==> config.mk <==
export PLATFORM = ihp-sg13g2
export DESIGN_NAME = qdec_error_flat
export DESIGN_NICKNAME = d
export VERILOG_FILES = /design/src/rtl/qdec_error_if.sv /design/src/rtl/qdec_error.sv /design/src/flat_wrapper.sv
export SDC_FILE = /design/constraint.sdc
export NUM_CORES = 1
export LEC_CHECK = 0
export BUFFER_PORTS_ARGS = -buffer_cell sg13g2_buf_2
export CAP_MARGIN = 10
export CORE_UTILIZATION = 40
export CTS_CLUSTER_DIAMETER = 80
export DETAILED_ROUTE_END_ITERATION = 10
export SETUP_SLACK_MARGIN = 0.4
export SYNTH_ARGS = -nofsm -noshare
export SYNTH_HDL_FRONTEND = slang
export SYNTH_SLANG_ARGS = --single-unit
export TNS_END_PERCENT = 50
==> constraint.sdc <==
create_clock -name clk_pid -period 3.88 [get_ports clk_pid]
set_clock_uncertainty 0.1 [all_clocks]
set_input_delay 0.776 -clock clk_pid [delete_from_list [all_inputs] [get_ports clk_pid]]
set_output_delay 0.776 -clock clk_pid [all_outputs]
set_load 0.005 [all_outputs]
==> src/rtl/qdec_error_if.sv <==
// rtl/qdec_error_if.sv - PID-side register/readout bus of the quadrature decoder
//
// Purpose: groups the PID address, setpoint/clear write strobes and the
//   per-channel readout (error, position, fault) into one bundle.
// Parameters: aw (address width), ew (data width), an (channel count).
// Modports:
//   master - PID / host side: drives a, sp_we, pos_clr, wr_addr, sp_data;
//            receives error, position, fault.
//   slave  - decoder side: the mirror image.
interface qdec_error_if #(
  parameter int aw = 1,
  parameter int ew = 24,
  parameter int an = 1 << aw
);

  logic        [aw-1:0] a;
  logic                 sp_we;
  logic                 pos_clr;
  logic        [aw-1:0] wr_addr;
  logic signed [ew-1:0] sp_data;
  logic signed [ew-1:0] error;
  logic signed [ew-1:0] position;
  logic        [an-1:0] fault;

  modport master (
    output a, sp_we, pos_clr, wr_addr, sp_data,
    input  error, position, fault
  );

  modport slave (
    input  a, sp_we, pos_clr, wr_addr, sp_data,
    output error, position, fault
  );

endinterface

==> src/rtl/qdec_error.sv <==
// rtl/qdec_error.sv - x4 quadrature decoder bank feeding saturated error to the PID array
//
// Purpose: one quadrature encoder per PID channel is synchronised, decoded
//   (x4) into a signed position counter and compared against a per-channel
//   setpoint. The saturated difference (setpoint - position) and the position
//   of the channel addressed by the PID are presented as registered outputs.
//
// Optional build macro: QDEC_FILTER_EN
//   Defined   - each synchronised phase bit passes a stability filter and only
//               changes after differing from its filtered value for 2^filt
//               consecutive clocks (pin-to-counter latency 3 + 2^filt clocks).
//   Undefined - synchronised bits feed the decoder directly (latency 3 clocks).
//
// Ports:
//   clk_pid  in   PID/system clock
//   reset    in   asynchronous active-low reset
//   enc_a    in   [an] encoder phase A per channel (asynchronous pins)
//   enc_b    in   [an] encoder phase B per channel (asynchronous pins)
//   bus      slave modport of qdec_error_if:
//     a        in   channel presented on error/position
//     sp_we    in   setpoint write strobe (one clock)
//     pos_clr  in   position/fault clear strobe (one clock)
//     wr_addr  in   channel targeted by sp_we / pos_clr
//     sp_data  in   signed setpoint value
//     error    out  registered sat(setpoint[a] - position[a])
//     position out  registered position[a]
//     fault    out  [an] sticky illegal-transition flags
module qdec_error #(
  parameter int aw   = 1,
  parameter int an   = 1 << aw,
  parameter int ew   = 24,
  parameter int filt = 3
) (
  input  logic          clk_pid,
  input  logic          reset,
  input  logic [an-1:0] enc_a,
  input  logic [an-1:0] enc_b,
  qdec_error_if.slave   bus
);

  // Elaboration-time sanity checks on the configuration.
  if (filt < 1) begin : g_bad_filt
    $error("qdec_error: filt must be at least 1");
  end
  if (an > (1 << aw)) begin : g_bad_an
    $error("qdec_error: an exceeds the address range of aw");
  end

  localparam logic signed [ew-1:0] ERR_MAX = {1'b0, {(ew-1){1'b1}}};
  localparam logic signed [ew-1:0] ERR_MIN = {1'b1, {(ew-1){1'b0}}};

  // ---------------------------------------------------------------------------
  // Two-flop synchronisers for the asynchronous encoder pins
  // ---------------------------------------------------------------------------
  logic [an-1:0] sync_a1, sync_a2;
  logic [an-1:0] sync_b1, sync_b2;

  always_ff @(posedge clk_pid or negedge reset) begin
    if (!reset) begin
      sync_a1 <= '0;
      sync_a2 <= '0;
      sync_b1 <= '0;
      sync_b2 <= '0;
    end else begin
      sync_a1 <= enc_a;
      sync_a2 <= sync_a1;
      sync_b1 <= enc_b;
      sync_b2 <= sync_b1;
    end
  end

  // Phase bits as seen by the decoder.
  logic [an-1:0] dec_a;
  logic [an-1:0] dec_b;

`ifdef QDEC_FILTER_EN
  // ---------------------------------------------------------------------------
  // Stability filter: a filtered bit follows its synced input only after the
  // two have disagreed for 2^filt consecutive clocks. Any agreement restarts
  // the run, so shorter pulses never reach the decoder.
  // ---------------------------------------------------------------------------
  logic [filt-1:0] run_a [an];
  logic [filt-1:0] run_b [an];
  logic [an-1:0]   filt_a;
  logic [an-1:0]   filt_b;

  always_ff @(posedge clk_pid or negedge reset) begin
    if (!reset) begin
      filt_a <= '0;
      filt_b <= '0;
      for (int ch = 0; ch < an; ch++) begin
        run_a[ch] <= '0;
        run_b[ch] <= '0;
      end
    end else begin
      for (int ch = 0; ch < an; ch++) begin
        if (sync_a2[ch] == filt_a[ch]) begin
          run_a[ch] <= '0;
        end else if (&run_a[ch]) begin
          filt_a[ch] <= sync_a2[ch];
          run_a[ch]  <= '0;
        end else begin
          run_a[ch] <= run_a[ch] + 1'b1;
        end

        if (sync_b2[ch] == filt_b[ch]) begin
          run_b[ch] <= '0;
        end else if (&run_b[ch]) begin
          filt_b[ch] <= sync_b2[ch];
          run_b[ch]  <= '0;
        end else begin
          run_b[ch] <= run_b[ch] + 1'b1;
        end
      end
    end
  end

  assign dec_a = filt_a;
  assign dec_b = filt_b;
`else
  assign dec_a = sync_a2;
  assign dec_b = sync_b2;
`endif

  // ---------------------------------------------------------------------------
  // x4 decode: compare the current {A,B} against the value seen last clock.
  // Forward Gray order is 00 -> 01 -> 11 -> 10 -> 00.
  // ---------------------------------------------------------------------------
  logic [1:0]    prev [an];
  logic [an-1:0] step_inc;
  logic [an-1:0] step_dec;
  logic [an-1:0] step_bad;

  always_comb begin
    step_inc = '0;
    step_dec = '0;
    step_bad = '0;
    for (int ch = 0; ch < an; ch++) begin
      case ({prev[ch], dec_a[ch], dec_b[ch]})
        4'b00_01, 4'b01_11, 4'b11_10, 4'b10_00: step_inc[ch] = 1'b1;
        4'b00_10, 4'b10_11, 4'b11_01, 4'b01_00: step_dec[ch] = 1'b1;
        // Both phases moved at once: direction is unknowable.
        4'b00_11, 4'b11_00, 4'b01_10, 4'b10_01: step_bad[ch] = 1'b1;
        default: ;
      endcase
    end
  end

  // ---------------------------------------------------------------------------
  // Per-channel state: previous phases, position, setpoint, sticky fault.
  // A clear on a channel overrides a same-clock count or fault on it.
  // ---------------------------------------------------------------------------
  logic signed [ew-1:0] pos [an];
  logic signed [ew-1:0] sp  [an];
  logic [an-1:0]        flt;

  always_ff @(posedge clk_pid or negedge reset) begin
    if (!reset) begin
      flt <= '0;
      for (int ch = 0; ch < an; ch++) begin
        prev[ch] <= 2'b00;
        pos[ch]  <= '0;
        sp[ch]   <= '0;
      end
    end else begin
      for (int ch = 0; ch < an; ch++) begin
        prev[ch] <= {dec_a[ch], dec_b[ch]};

        if (bus.pos_clr && (bus.wr_addr == aw'(ch))) begin
          pos[ch] <= '0;
          flt[ch] <= 1'b0;
        end else begin
          // Wraps silently in two's complement at the extremes.
          if (step_inc[ch]) begin
            pos[ch] <= pos[ch] + 1'b1;
          end else if (step_dec[ch]) begin
            pos[ch] <= pos[ch] - 1'b1;
          end
          if (step_bad[ch]) begin
            flt[ch] <= 1'b1;
          end
        end

        if (bus.sp_we && (bus.wr_addr == aw'(ch))) begin
          sp[ch] <= bus.sp_data;
        end
      end
    end
  end

  // ---------------------------------------------------------------------------
  // Error path: subtract in ew+1 bits, clamp when the top two bits disagree.
  // ---------------------------------------------------------------------------
  logic signed [ew-1:0] sel_sp;
  logic signed [ew-1:0] sel_pos;
  logic        [ew:0]   diff;
  logic signed [ew-1:0] err_next;

  assign sel_sp  = sp[bus.a];
  assign sel_pos = pos[bus.a];
  assign diff    = {sel_sp[ew-1], sel_sp} - {sel_pos[ew-1], sel_pos};

  always_comb begin
    err_next = diff[ew-1:0];
    if (diff[ew] != diff[ew-1]) begin
      err_next = diff[ew] ? ERR_MIN : ERR_MAX;
    end
  end

  always_ff @(posedge clk_pid or negedge reset) begin
    if (!reset) begin
      bus.error    <= '0;
      bus.position <= '0;
    end else begin
      bus.error    <= err_next;
      bus.position <= sel_pos;
    end
  end

  assign bus.fault = flt;

endmodule

==> src/flat_wrapper.sv <==
// flat-port wrapper written by rule: the top's interface ports become plain ports
module qdec_error_flat 
#(
  parameter int aw   = 1,
  parameter int an   = 1 << aw,
  parameter int ew   = 24,
  parameter int filt = 3
)
  (clk_pid, reset, enc_a, enc_b, bus_a, bus_sp_we, bus_pos_clr, bus_wr_addr, bus_sp_data, bus_error, bus_position, bus_fault);
  qdec_error_if #(.aw(aw), .ew(ew), .an(an)) bus_i ();
  input  logic clk_pid;
  input  logic reset;
  input  logic [an-1:0] enc_a;
  input  logic [an-1:0] enc_b;
  input wire logic [$bits(bus_i.a)-1:0] bus_a;
  input wire logic [$bits(bus_i.sp_we)-1:0] bus_sp_we;
  input wire logic [$bits(bus_i.pos_clr)-1:0] bus_pos_clr;
  input wire logic [$bits(bus_i.wr_addr)-1:0] bus_wr_addr;
  input wire logic [$bits(bus_i.sp_data)-1:0] bus_sp_data;
  output wire logic [$bits(bus_i.error)-1:0] bus_error;
  output wire logic [$bits(bus_i.position)-1:0] bus_position;
  output wire logic [$bits(bus_i.fault)-1:0] bus_fault;
  assign bus_i.a = bus_a;
  assign bus_i.sp_we = bus_sp_we;
  assign bus_i.pos_clr = bus_pos_clr;
  assign bus_i.wr_addr = bus_wr_addr;
  assign bus_i.sp_data = bus_sp_data;
  assign bus_error = bus_i.error;
  assign bus_position = bus_i.position;
  assign bus_fault = bus_i.fault;
  qdec_error #(.aw(aw), .an(an), .ew(ew), .filt(filt)) u_core (.clk_pid(clk_pid), .reset(reset), .enc_a(enc_a), .enc_b(enc_b), .bus(bus_i));
endmodule
==> results of run 1 <==
-- synth_stat cells, types with 26 or more instances --
master / n / area [µm²]
xnor2_1: 82 / 1190
nand2b_1: 29 / 263
o21ai_1: 46 / 417
nor2b_1: 27 / 245
and2_1: 26 / 236
inv_1: 35 / 191
nor2_1: 148 / 1070
nand3_1: 31 / 281
nand2_1: 65 / 472
buf_1: 56 / 406
mux2_1: 67 / 1220
dfrbpq_1: 158 / 7740
xor2_1: 29 / 421
a21oi_1: 70 / 635
-- final cells by class --
class	instances	area share [%]
Multi-Input combinational cell	775	43.3
Clock buffer	49	7.80
Sequential cell	158	40.1
Timing Repair Buffer	180	7.72
Clock inverter	2	0.0564
Inverter	36	1.03
-- critical path, stage by stage --
cell and delay, ns:
buf_2 0.09, buf_8 0.10, buf_2 0.10, buf_2 0.14, buf_1 0.18, nand2b_2 0.15
nand2_1 0.09, xnor2_1 0.15, nand4_1 0.27, or4_1 0.22, a221oi_1 0.23, a21oi_2 0.16
o21ai_1 0.12, and4_1 0.29, buf_1 0.19, a21oi_1 0.09, nor2_1 0.08
-- power breakdown --
group          total, mW  internal, mW  switching [mW]
Sequential          3.20          2.91           0.295
Combinational       2.08         0.969            1.11
Clock               1.77          1.22           0.546
Total               7.05          5.10            1.95
-- path summary, 6_finish.rpt --
kind | startpoint | endpoint | slack [ns] | cells after the start
hold / removal | u_core.sync_a1[0]$_DFF_PN0_ | u_core.dec_a[0]$_DFF_PN0_ | 0.09 | 0
min in group asynchronous | reset | u_core.pos[46]$_DFFE_PN0P_ | 0.56 | 1
setup reg to reg | u_core.pos[9]$_DFFE_PN0P_ | u_core.bus.error[9]$_DFF_PN0_ | 1.11 | 14
hold reg to reg | u_core.sync_a1[0]$_DFF_PN0_ | u_core.dec_a[0]$_DFF_PN0_ | 0.09 | 0
setup / recovery | bus_a | u_core.bus.error[9]$_DFF_PN0_ | 0.61 | 17
max in group asynchronous | reset | u_core.sp[4]$_DFFE_PN0P_ | 2.07 | 5
-- metal layers --
| metal | share of wire (%) | vias to the layer above |
|---|---|---|
| Metal2 | 50 | 3506 |
| Metal3 | 48 | 148 |
| Metal4 | 2.5 | 2 |
| Metal1 | - | 3965 |
| Metal5 | 0.034 | - |
-- flip-flops by register name, indices dropped and copies added, names as in the netlist --
register and flops:
u_core.bus.error 24, u_core.sync_b1 2, u_core.dec_a 2, u_core.dec_b 2, u_core.sync_a1 2, u_core.bus.position 24, u_core.pos 48, u_core.bus.fault 2
u_core.sp 48, u_core.prev 4
-- metrics by stage --
step	worst slack (ns)	util (%)	power [mW]	hold WS (ns)
5_1_grt	0.403	45.5	7.45	0.0950
3_3_place_gp	0.285	41.8	5.25	0.0842
6_report	0.611	45.5	7.05	0.0906
2_1_floorplan	0.897	-	4.78	0.0836
3_5_place_dp	0.162	41.8	5.27	0.0842
4_1_cts	0.558	45.4	7.07	0.0909
-- logic make-up after synthesis --
family                 count (synthesis)  share of synthesized area, %
AND/OR/NAND/NOR                      435                          22.0
flip-flops                           158                          44.5
AO/OA/AOI/OAI                        155                          8.92
buffers and inverters                128                          7.52
XOR/XNOR                             111                          9.26
multiplexers                          74                          7.79
==> flow_summary.ini, run 1 <==
[status]
outcome = complete, but fails checks
violations = max-fanout violations

[clock_network]
clock-sinks = 158
cts_buffer_depth = 3
postCtsSetupRepairBufs = 0
clock_tree_from_tritoncts = built
cts_repair_resize_count = 0
cts.root.buffer_cell = buf_8
tritoncts.num_buffers = 49
clkLatencyLatePin_ns = 0.38
h-tree-depth = 5
cts_hold_buffers = 0
path_clk_slew_ns = 0.03

[timing]
grt_setup_unrepaired = false
pins_over_their_fanout_limit = 1
totalNegativeSetupSlack_ns = 0
tightestPinTransition_ns = 0.419
hold_violations_final = 0
report.final.slew_viol_count = 0
slew_headroom_pct = 83.3
fmax_ghz = 0.306
post-route-period-util_pct = 84.3
final.min_clock_period_ns = 3.27
finalSetupViolCount = 0

[finish]
nets = 1234
area.sequential_um2 = 7740
mostFrequentLayoutCell = dfrbpq_1
multi_input_area_um2 = 8350
drive_gt1_share_pct = 13.3
non_filler_cell_area_final_um2 = 19300
layout_common_cells = 158 x dfrbpq_1, 148 x nor2_1, 90 x buf_1, 88 x buf_2, 82 x xnor2_1
instances_no_fill = 1200
fillers = 2512
area_growth_pct = 10.9
n_antenna_cell = 0

[detailed_routing]
metal4RoutedLength_um = 818
detailedRoute.firstIterationViolations = 421
drtAntennaViolNets = 0
wl_metal2_um = 16200
routed_via_density = 6.35
routed_wl_um = 32800
dr_total_vias = 7621
dr.pass1.iters = 4
detail_route.wl_per_cell_um = 27.3
metal3_length_um = 15700
final_routed_drc_violation_total = 0

[yosys]
ys_ff_latch = 158
yosys_most_used_dff = dfrbpq_1
yosysUniqueCellTypes = 38
yosys_warnings = 1
synth_fp_nets = 1095
synth_sequential_area_ratio_pct = 44.5
postSynthAreaPerCell_um2 = 16.4
synthesized_area_um2 = 17400
number_of_cells_produced_by_synthesis = 1061

[place]
finalWeightedCongestion = 0.458
numPortBuffers = 83
placed_cell_areas_um2 = 17700
placed_cells_incl_taps = 1146
hpwlAfterDp_um = 25800

[grt]
globalRoutemetal4Util_pct = 0
grt_util_metal3_pct = 12.7
grt_max_degree = 17
groute.layer.metal2.usage_pct = 17.2
grt.total_usage_pct = 7.39
global_route.peak_usage_layer = Metal2
grt-ovfl-total = 0
wire_length_of_the_first_global_routing_pass_um = 50900
first_global_vias = 7775
antenna_found_initial = 0

[setup_path]
start_to_end_type_of_the_worst_setup_path = input pin to flip-flop
timing.critical_path.fanout_max = 8
start_kind = input pin
required_time_worst_endpoint_ns = 4.03
critPathArrivalTime_ns = 3.41
setup.worst_path.end_class = flip-flop

[power_and_ir_drop]
peakVddDrop_uv = 12300
power_per_cell_area_nw_per_um2 = 365
leakage_power_of_the_design_nw = 1560

[floorplanning]
design.die.area_um2 = 59300
chipHeight_um = 244
taps = 0
core_area_um2 = 42400
floorplan.rows = 54
io-pin-count = 84
initial_core_utilization_pct = 41.0
fp.dieW_um = 244

[hold_path]
timing.hold.worst.class = flip-flop to flip-flop

[job]
maxCapViolCount = 0
(Power assumes the default switching activity.)
==> run 2: changes to the inputs <==
==> constraint.sdc (replaced) <==
create_clock -name clk_pid -period 2.67 [get_ports clk_pid]
set_clock_uncertainty 0.1 [all_clocks]
set_input_delay 0.534 -clock clk_pid [delete_from_list [all_inputs] [get_ports clk_pid]]
set_output_delay 0.534 -clock clk_pid [all_outputs]
set_load 0.005 [all_outputs]
==> flow_summary.ini, run 2 (same netlist as run 1, synthesis figures left out) <==
[floorplanning]
io-pin-count = 84
taps = 0
initial_core_utilization_pct = 41.0
design.die.area_um2 = 59300
chipHeight_um = 244
core_area_um2 = 42400
fp.dieW_um = 244
floorplan.rows = 54

[grt]
first_global_vias = 8294
grt.total_usage_pct = 7.88
grt-ovfl-total = 0
grt_max_degree = 17
antenna_found_initial = 0
wire_length_of_the_first_global_routing_pass_um = 54600

[timing]
hold_violations_final = 0
holdWs_ns = 0.0930
report.final.slew_viol_count = 0
tightestPinTransition_ns = 0.580
slew_headroom_pct = 76.9
post-route-period-util_pct = 93.7
pins_over_their_fanout_limit = 1
grt_setup_unrepaired = true
final.min_clock_period_ns = 2.50
finalSetupViolCount = 0
fmax_ghz = 0.400

[power_and_ir_drop]
finalPower_mw = 10.8
peakVddDrop_uv = 7570
power_per_cell_area_nw_per_um2 = 515
leakage_power_of_the_design_nw = 1480

[status]
violations = max-fanout violations
outcome = complete, but fails checks

[finish]
fillers = 2438
area_growth_pct = 20.5
instances_no_fill = 1338
mostFrequentLayoutCell = buf_1
drive_gt1_share_pct = 18.8
biggestRegsByFlops = u_core.pos (48), u_core.sp (48)
nets = 1372
layout_common_cells = 188 x buf_1, 149 x dfrbpq_1, 138 x nor2_1, 112 x buf_2, 82 x xnor2_1
n_antenna_cell = 0

[job]
maxCapViolCount = 0

[clock_network]
clock-sinks = 158
cts_hold_buffers = 0
cts_buffer_depth = 3
h-tree-depth = 5
cts.root.buffer_cell = buf_8
tritoncts.num_buffers = 49
clock_tree_from_tritoncts = built
path_clk_slew_ns = 0.03
clkLatencyLatePin_ns = 0.37

[setup_path]
required_time_worst_endpoint_ns = 2.80
start_kind = input pin
setup.worst_path.end_class = flip-flop
start_to_end_type_of_the_worst_setup_path = input pin to flip-flop
critPathArrivalTime_ns = 2.63
timing.critical_path.fanout_max = 6

[detailed_routing]
detail_route.wl_per_cell_um = 26.4
dr.pass1.iters = 5
drtAntennaViolNets = 0
final_routed_drc_violation_total = 0
routed_via_density = 6.08
detailedRoute.firstIterationViolations = 369
routed_wl_um = 35400
dr_total_vias = 8141

[place]
hpwlAfterDp_um = 26900
numPortBuffers = 83
finalWeightedCongestion = 0.465
placed_cells_incl_taps = 1250

[hold_path]
timing.hold.worst.class = flip-flop to flip-flop
## run 2: cell types whose count changed in the layout (fill, tap and decap cells not counted), moves of 7 or more
cell,change
buf_2,+24
a21oi_1,-19
nor2_2,+10
buf_8,+8
nor2_1,-10
a21oi_2,+19
dfrbpq_2,+9
dfrbpq_1,-9
buf_16,+7
buf_1,+98
## run 2: per-stage QoR
step / TNS, ns / util (%) / setup WS [ns] / instance area (µm²)
after floorplan: -0.0297 / - / -0.00653 / 17500
after global placement: -6.00 / 44.1 / -0.289 / 18700
after detailed placement: -7.16 / 44.1 / -0.342 / 18700
after CTS: 0 / 49.0 / 0.267 / 20800
after global routing: 0 / 49.4 / 0.0759 / 21000
final: 0 / 49.4 / 0.169 / 21000
## run 2: worst max-delay path, stage by stage
cell	delay (ns)
buf_16	0.06
buf_16	0.07
inv_8	0.03
buf_16	0.07
mux2_2	0.17
or4_2	0.25
nor3_2	0.07
a221oi_1	0.09
buf_2	0.12
or4_1	0.19
a221oi_1	0.14
buf_2	0.13
a221oi_1	0.12
buf_1	0.11
buf_1	0.06
nand2b_2	0.12
buf_1	0.08
or2_1	0.09
a221oi_1	0.11
## run 2: per-layer routing
metal	global-route usage (%)	vias to the layer above	routed length (µm)
Metal5	0	-	39
Metal4	0.0221	2	939
Metal3	13.3	195	16400
Metal2	18.7	3699	18000
Metal1	-	4245	-
## run 2: area by class of cell
cell class	instances	area (µm²)	area share, %
Clock inverter	2	10.9	0.0519
Sequential cell	158	7760	37.0
Timing Repair Buffer	318	2940	14.0
Clock buffer	49	1500	7.17
Inverter	36	209	0.995
Multi-Input combinational cell	775	8550	40.8
## run 2: timing repair
action / CTS / global route
cloned: 0 / 0
hold endpoints to repair: 0 / 0
pin swaps: 26 / 29
setup buffers: 31 / 6
resized for setup: 37 / 36
endpoints found under the setup margin: 29 / 45
## run 2: path summary, 6_finish.rpt
| check | startpoint | endpoint | slack (ns) | cells after the start |
|---|---|---|---|---|
| hold / removal | u_core.sync_a1[0]$_DFF_PN0_ | u_core.dec_a[0]$_DFF_PN0_ | 0.09 | 0 |
| hold reg to reg | u_core.sync_a1[0]$_DFF_PN0_ | u_core.dec_a[0]$_DFF_PN0_ | 0.09 | 0 |
| setup reg to reg | u_core.sp[31]$_DFFE_PN0P_ | u_core.bus.error[22]$_DFF_PN0_ | 0.23 | 16 |
| max in group asynchronous | reset | u_core.bus.position[4]$_DFF_PN0_ | 1.43 | 4 |
| min in group asynchronous | reset | u_core.sp[22]$_DFFE_PN0P_ | 0.37 | 1 |
| setup / recovery | bus_a | u_core.bus.error[22]$_DFF_PN0_ | 0.17 | 19 |
## run 2: where the power goes
part           internal (mW)  total (mW)  switching [mW]
clock                   1.78        2.58           0.806
sequential              4.23        4.63           0.397
combinational           1.74        3.58            1.84
total                   7.75        10.8            3.04
==> run 3: changes to the inputs <==
--- a/config.mk
+++ b/config.mk
@@ -6,10 +6,10 @@
 export NUM_CORES = 1
 export LEC_CHECK = 0
 export BUFFER_PORTS_ARGS = -buffer_cell sg13g2_buf_2
-export CAP_MARGIN = 10
-export CORE_UTILIZATION = 40
+export CORE_UTILIZATION = 50
 export CTS_CLUSTER_DIAMETER = 80
 export DETAILED_ROUTE_END_ITERATION = 10
+export PLACE_DENSITY = 0.73
 export SETUP_SLACK_MARGIN = 0.4
 export SYNTH_ARGS = -nofsm -noshare
 export SYNTH_HDL_FRONTEND = slang
==> flow_summary.ini, run 3 (same netlist as run 1, synthesis figures left out) <==
[clock_network]
clock_tree_from_tritoncts = built
clock-sinks = 158
tritoncts.num_buffers = 49
path_clk_slew_ns = 0.03
cts.root.buffer_cell = buf_8
cts_buffer_depth = 3
clkLatencyLatePin_ns = 0.37
h-tree-depth = 5
cts_hold_buffers = 0

[power_and_ir_drop]
leakage_power_of_the_design_nw = 957
peakVddDrop_uv = 8170
power_per_cell_area_nw_per_um2 = 513

[detailed_routing]
metal4RoutedLength_um = 1340
wl_metal2_um = 17800
metal3_length_um = 15100
routed_via_density = 6.07
detail_route.wl_per_cell_um = 25.6
dr.pass1.iters = 5
detailedRoute.firstIterationViolations = 447
drtAntennaViolNets = 0
final_routed_drc_violation_total = 0
dr_total_vias = 8115
routed_wl_um = 34200

[finish]
area.sequential_um2 = 7750
mostFrequentLayoutCell = buf_1
layout_common_cells = 189 x buf_1, 153 x dfrbpq_1, 139 x nor2_1, 109 x buf_2, 82 x xnor2_1
utilization_pct = 62.0
n_antenna_cell = 0
area_growth_pct = 20.5
non_filler_cell_area_final_um2 = 21000
biggestRegsByFlops = u_core.pos (48), u_core.sp (48)
fillers = 1691
nets = 1372
multi_input_area_um2 = 8540
drive_gt1_share_pct = 17.9

[timing]
fmax_ghz = 0.396
report.final.slew_viol_count = 0
final.min_clock_period_ns = 2.52
final_critical_path_setup_slack_ns = 0.146
grt_setup_unrepaired = true
pins_over_their_fanout_limit = 1
holdWs_ns = 0.0887
totalNegativeSetupSlack_ns = 0
finalSetupViolCount = 0
tightestPinTransition_ns = 0.466
post-route-period-util_pct = 94.5
hold_violations_final = 0
slew_headroom_pct = 81.4

[hold_path]
hold_depth = 0
worstHoldStart = u_core.sync_a1[0]$_DFF_PN0_
timing.hold.worst.class = flip-flop to flip-flop
hold-path-endpoint = u_core.dec_a[0]$_DFF_PN0_

[status]
violations = max-fanout violations
outcome = complete, but fails checks

[setup_path]
worstReg2RegEnd = u_core.bus.error[19]$_DFF_PN0_
setup.reg_to_reg.worst_slack_ns = 0.16
required_time_worst_endpoint_ns = 2.82
ff2ff_path_depth = 16
critPathArrivalTime_ns = 2.68
setup.worst_path.end_class = flip-flop
timing.critical_path.fanout_max = 6
start_kind = input pin
start_to_end_type_of_the_worst_setup_path = input pin to flip-flop
r2r_start = u_core.pos[25]$_DFFE_PN0P_

[grt]
grt-ovfl-total = 0
grt_max_degree = 17
first_global_vias = 8047
grt.total_usage_pct = 9.21
wire_length_of_the_first_global_routing_pass_um = 53200
antenna_found_initial = 0

[place]
finalWeightedCongestion = 0.481
hpwlAfterDp_um = 25800
numPortBuffers = 83
pre_cts_ws_ns = -0.300
placed_cell_areas_um2 = 18600

[floorplanning]
design.die.area_um2 = 49100
initial_core_utilization_pct = 51.5
io-pin-count = 84
core_area_um2 = 33800
fp.dieW_um = 222
chipHeight_um = 222
taps = 0
floorplan.rows = 48

[job]
maxCapViolCount = 0
## run 3: cell count changes in the layout (fill, tap and decap cells not counted), moves of 2 or more
cell      previous run  this run
a21oi_1             51        54
nor3_1              16        18
dfrbpq_1           149       153
buf_8               42        44
nor4_1              12        10
nor2b_1             26        24
nor3_2               3         1
buf_2              112       109
dfrbpq_2             9         5
nor4_2               2         4
nor2b_2              2         4
a21oi_2             25        22
## run 3: final cells by class
cell class                      count  area share (%)
Multi-Input combinational cell    775            40.7
Sequential cell                   158            37.0
Timing Repair Buffer              318            14.0
Clock buffer                       49            7.17
Inverter                           36            1.07
Clock inverter                      2          0.0519
## run 3: worst max-delay path, stage by stage
cell and delay (ns):
buf_16 0.05, buf_16 0.07, inv_16 0.03, buf_1 0.08
mux2_1 0.16, nand4_1 0.13, a21o_1 0.14, a221oi_1 0.16
buf_2 0.13, buf_2 0.08, a221oi_1 0.07, buf_2 0.12
a221oi_1 0.25, a21o_1 0.14, nand4_1 0.12, buf_4 0.12
buf_2 0.08, nand2b_1 0.08, a21o_1 0.13
## run 3: timing repair
action	in CTS	in global routing
pin swaps	28	32
setup buffers	36	6
gates resized for setup	24	52
endpoints found under the setup margin	26	41
## run 3: worst max-delay path by stage
stage / startpoint / end / slack (ns) / depth (start not counted)
after floorplan: bus_a / u_core.bus.error[0]$_DFF_PN0_ / -0.007 / 18
after global placement: bus_a / u_core.bus.error[10]$_DFF_PN0_ / -0.24 / 19
after detailed placement: bus_a / u_core.bus.error[4]$_DFF_PN0_ / -0.30 / 19
after CTS: bus_a / u_core.bus.error[1]$_DFF_PN0_ / 0.25 / 19
after global routing: bus_a / u_core.bus.error[17]$_DFF_PN0_ / 0.06 / 25
final: bus_a / u_core.bus.error[19]$_DFF_PN0_ / 0.15 / 19
## run 3: through the flow
stage	power, mW	instances
5_1_grt	11.3	1338
2_1_floorplan	7.00	1061
3_3_place_gp	7.81	1245
3_5_place_dp	7.89	1245
4_1_cts	10.6	1332
6_report	10.8	1338
## run 3: report_power, final
part / total, mW / internal, mW / switching, mW
Sequential: 4.64 / 4.23 / 0.406
Combinational: 3.56 / 1.74 / 1.82
Clock: 2.56 / 1.78 / 0.779
## run 3: per-layer routing
| metal | global-route usage, % | share of wire [%] | vias up |
|---|---|---|---|
| Metal5 | 0 | 0.070 | - |
| Metal4 | 0.349 | 3.9 | 2 |
| Metal3 | 14.7 | 44 | 233 |
| Metal1 | - | - | 4260 |
| Metal2 | 22.5 | 52 | 3620 |
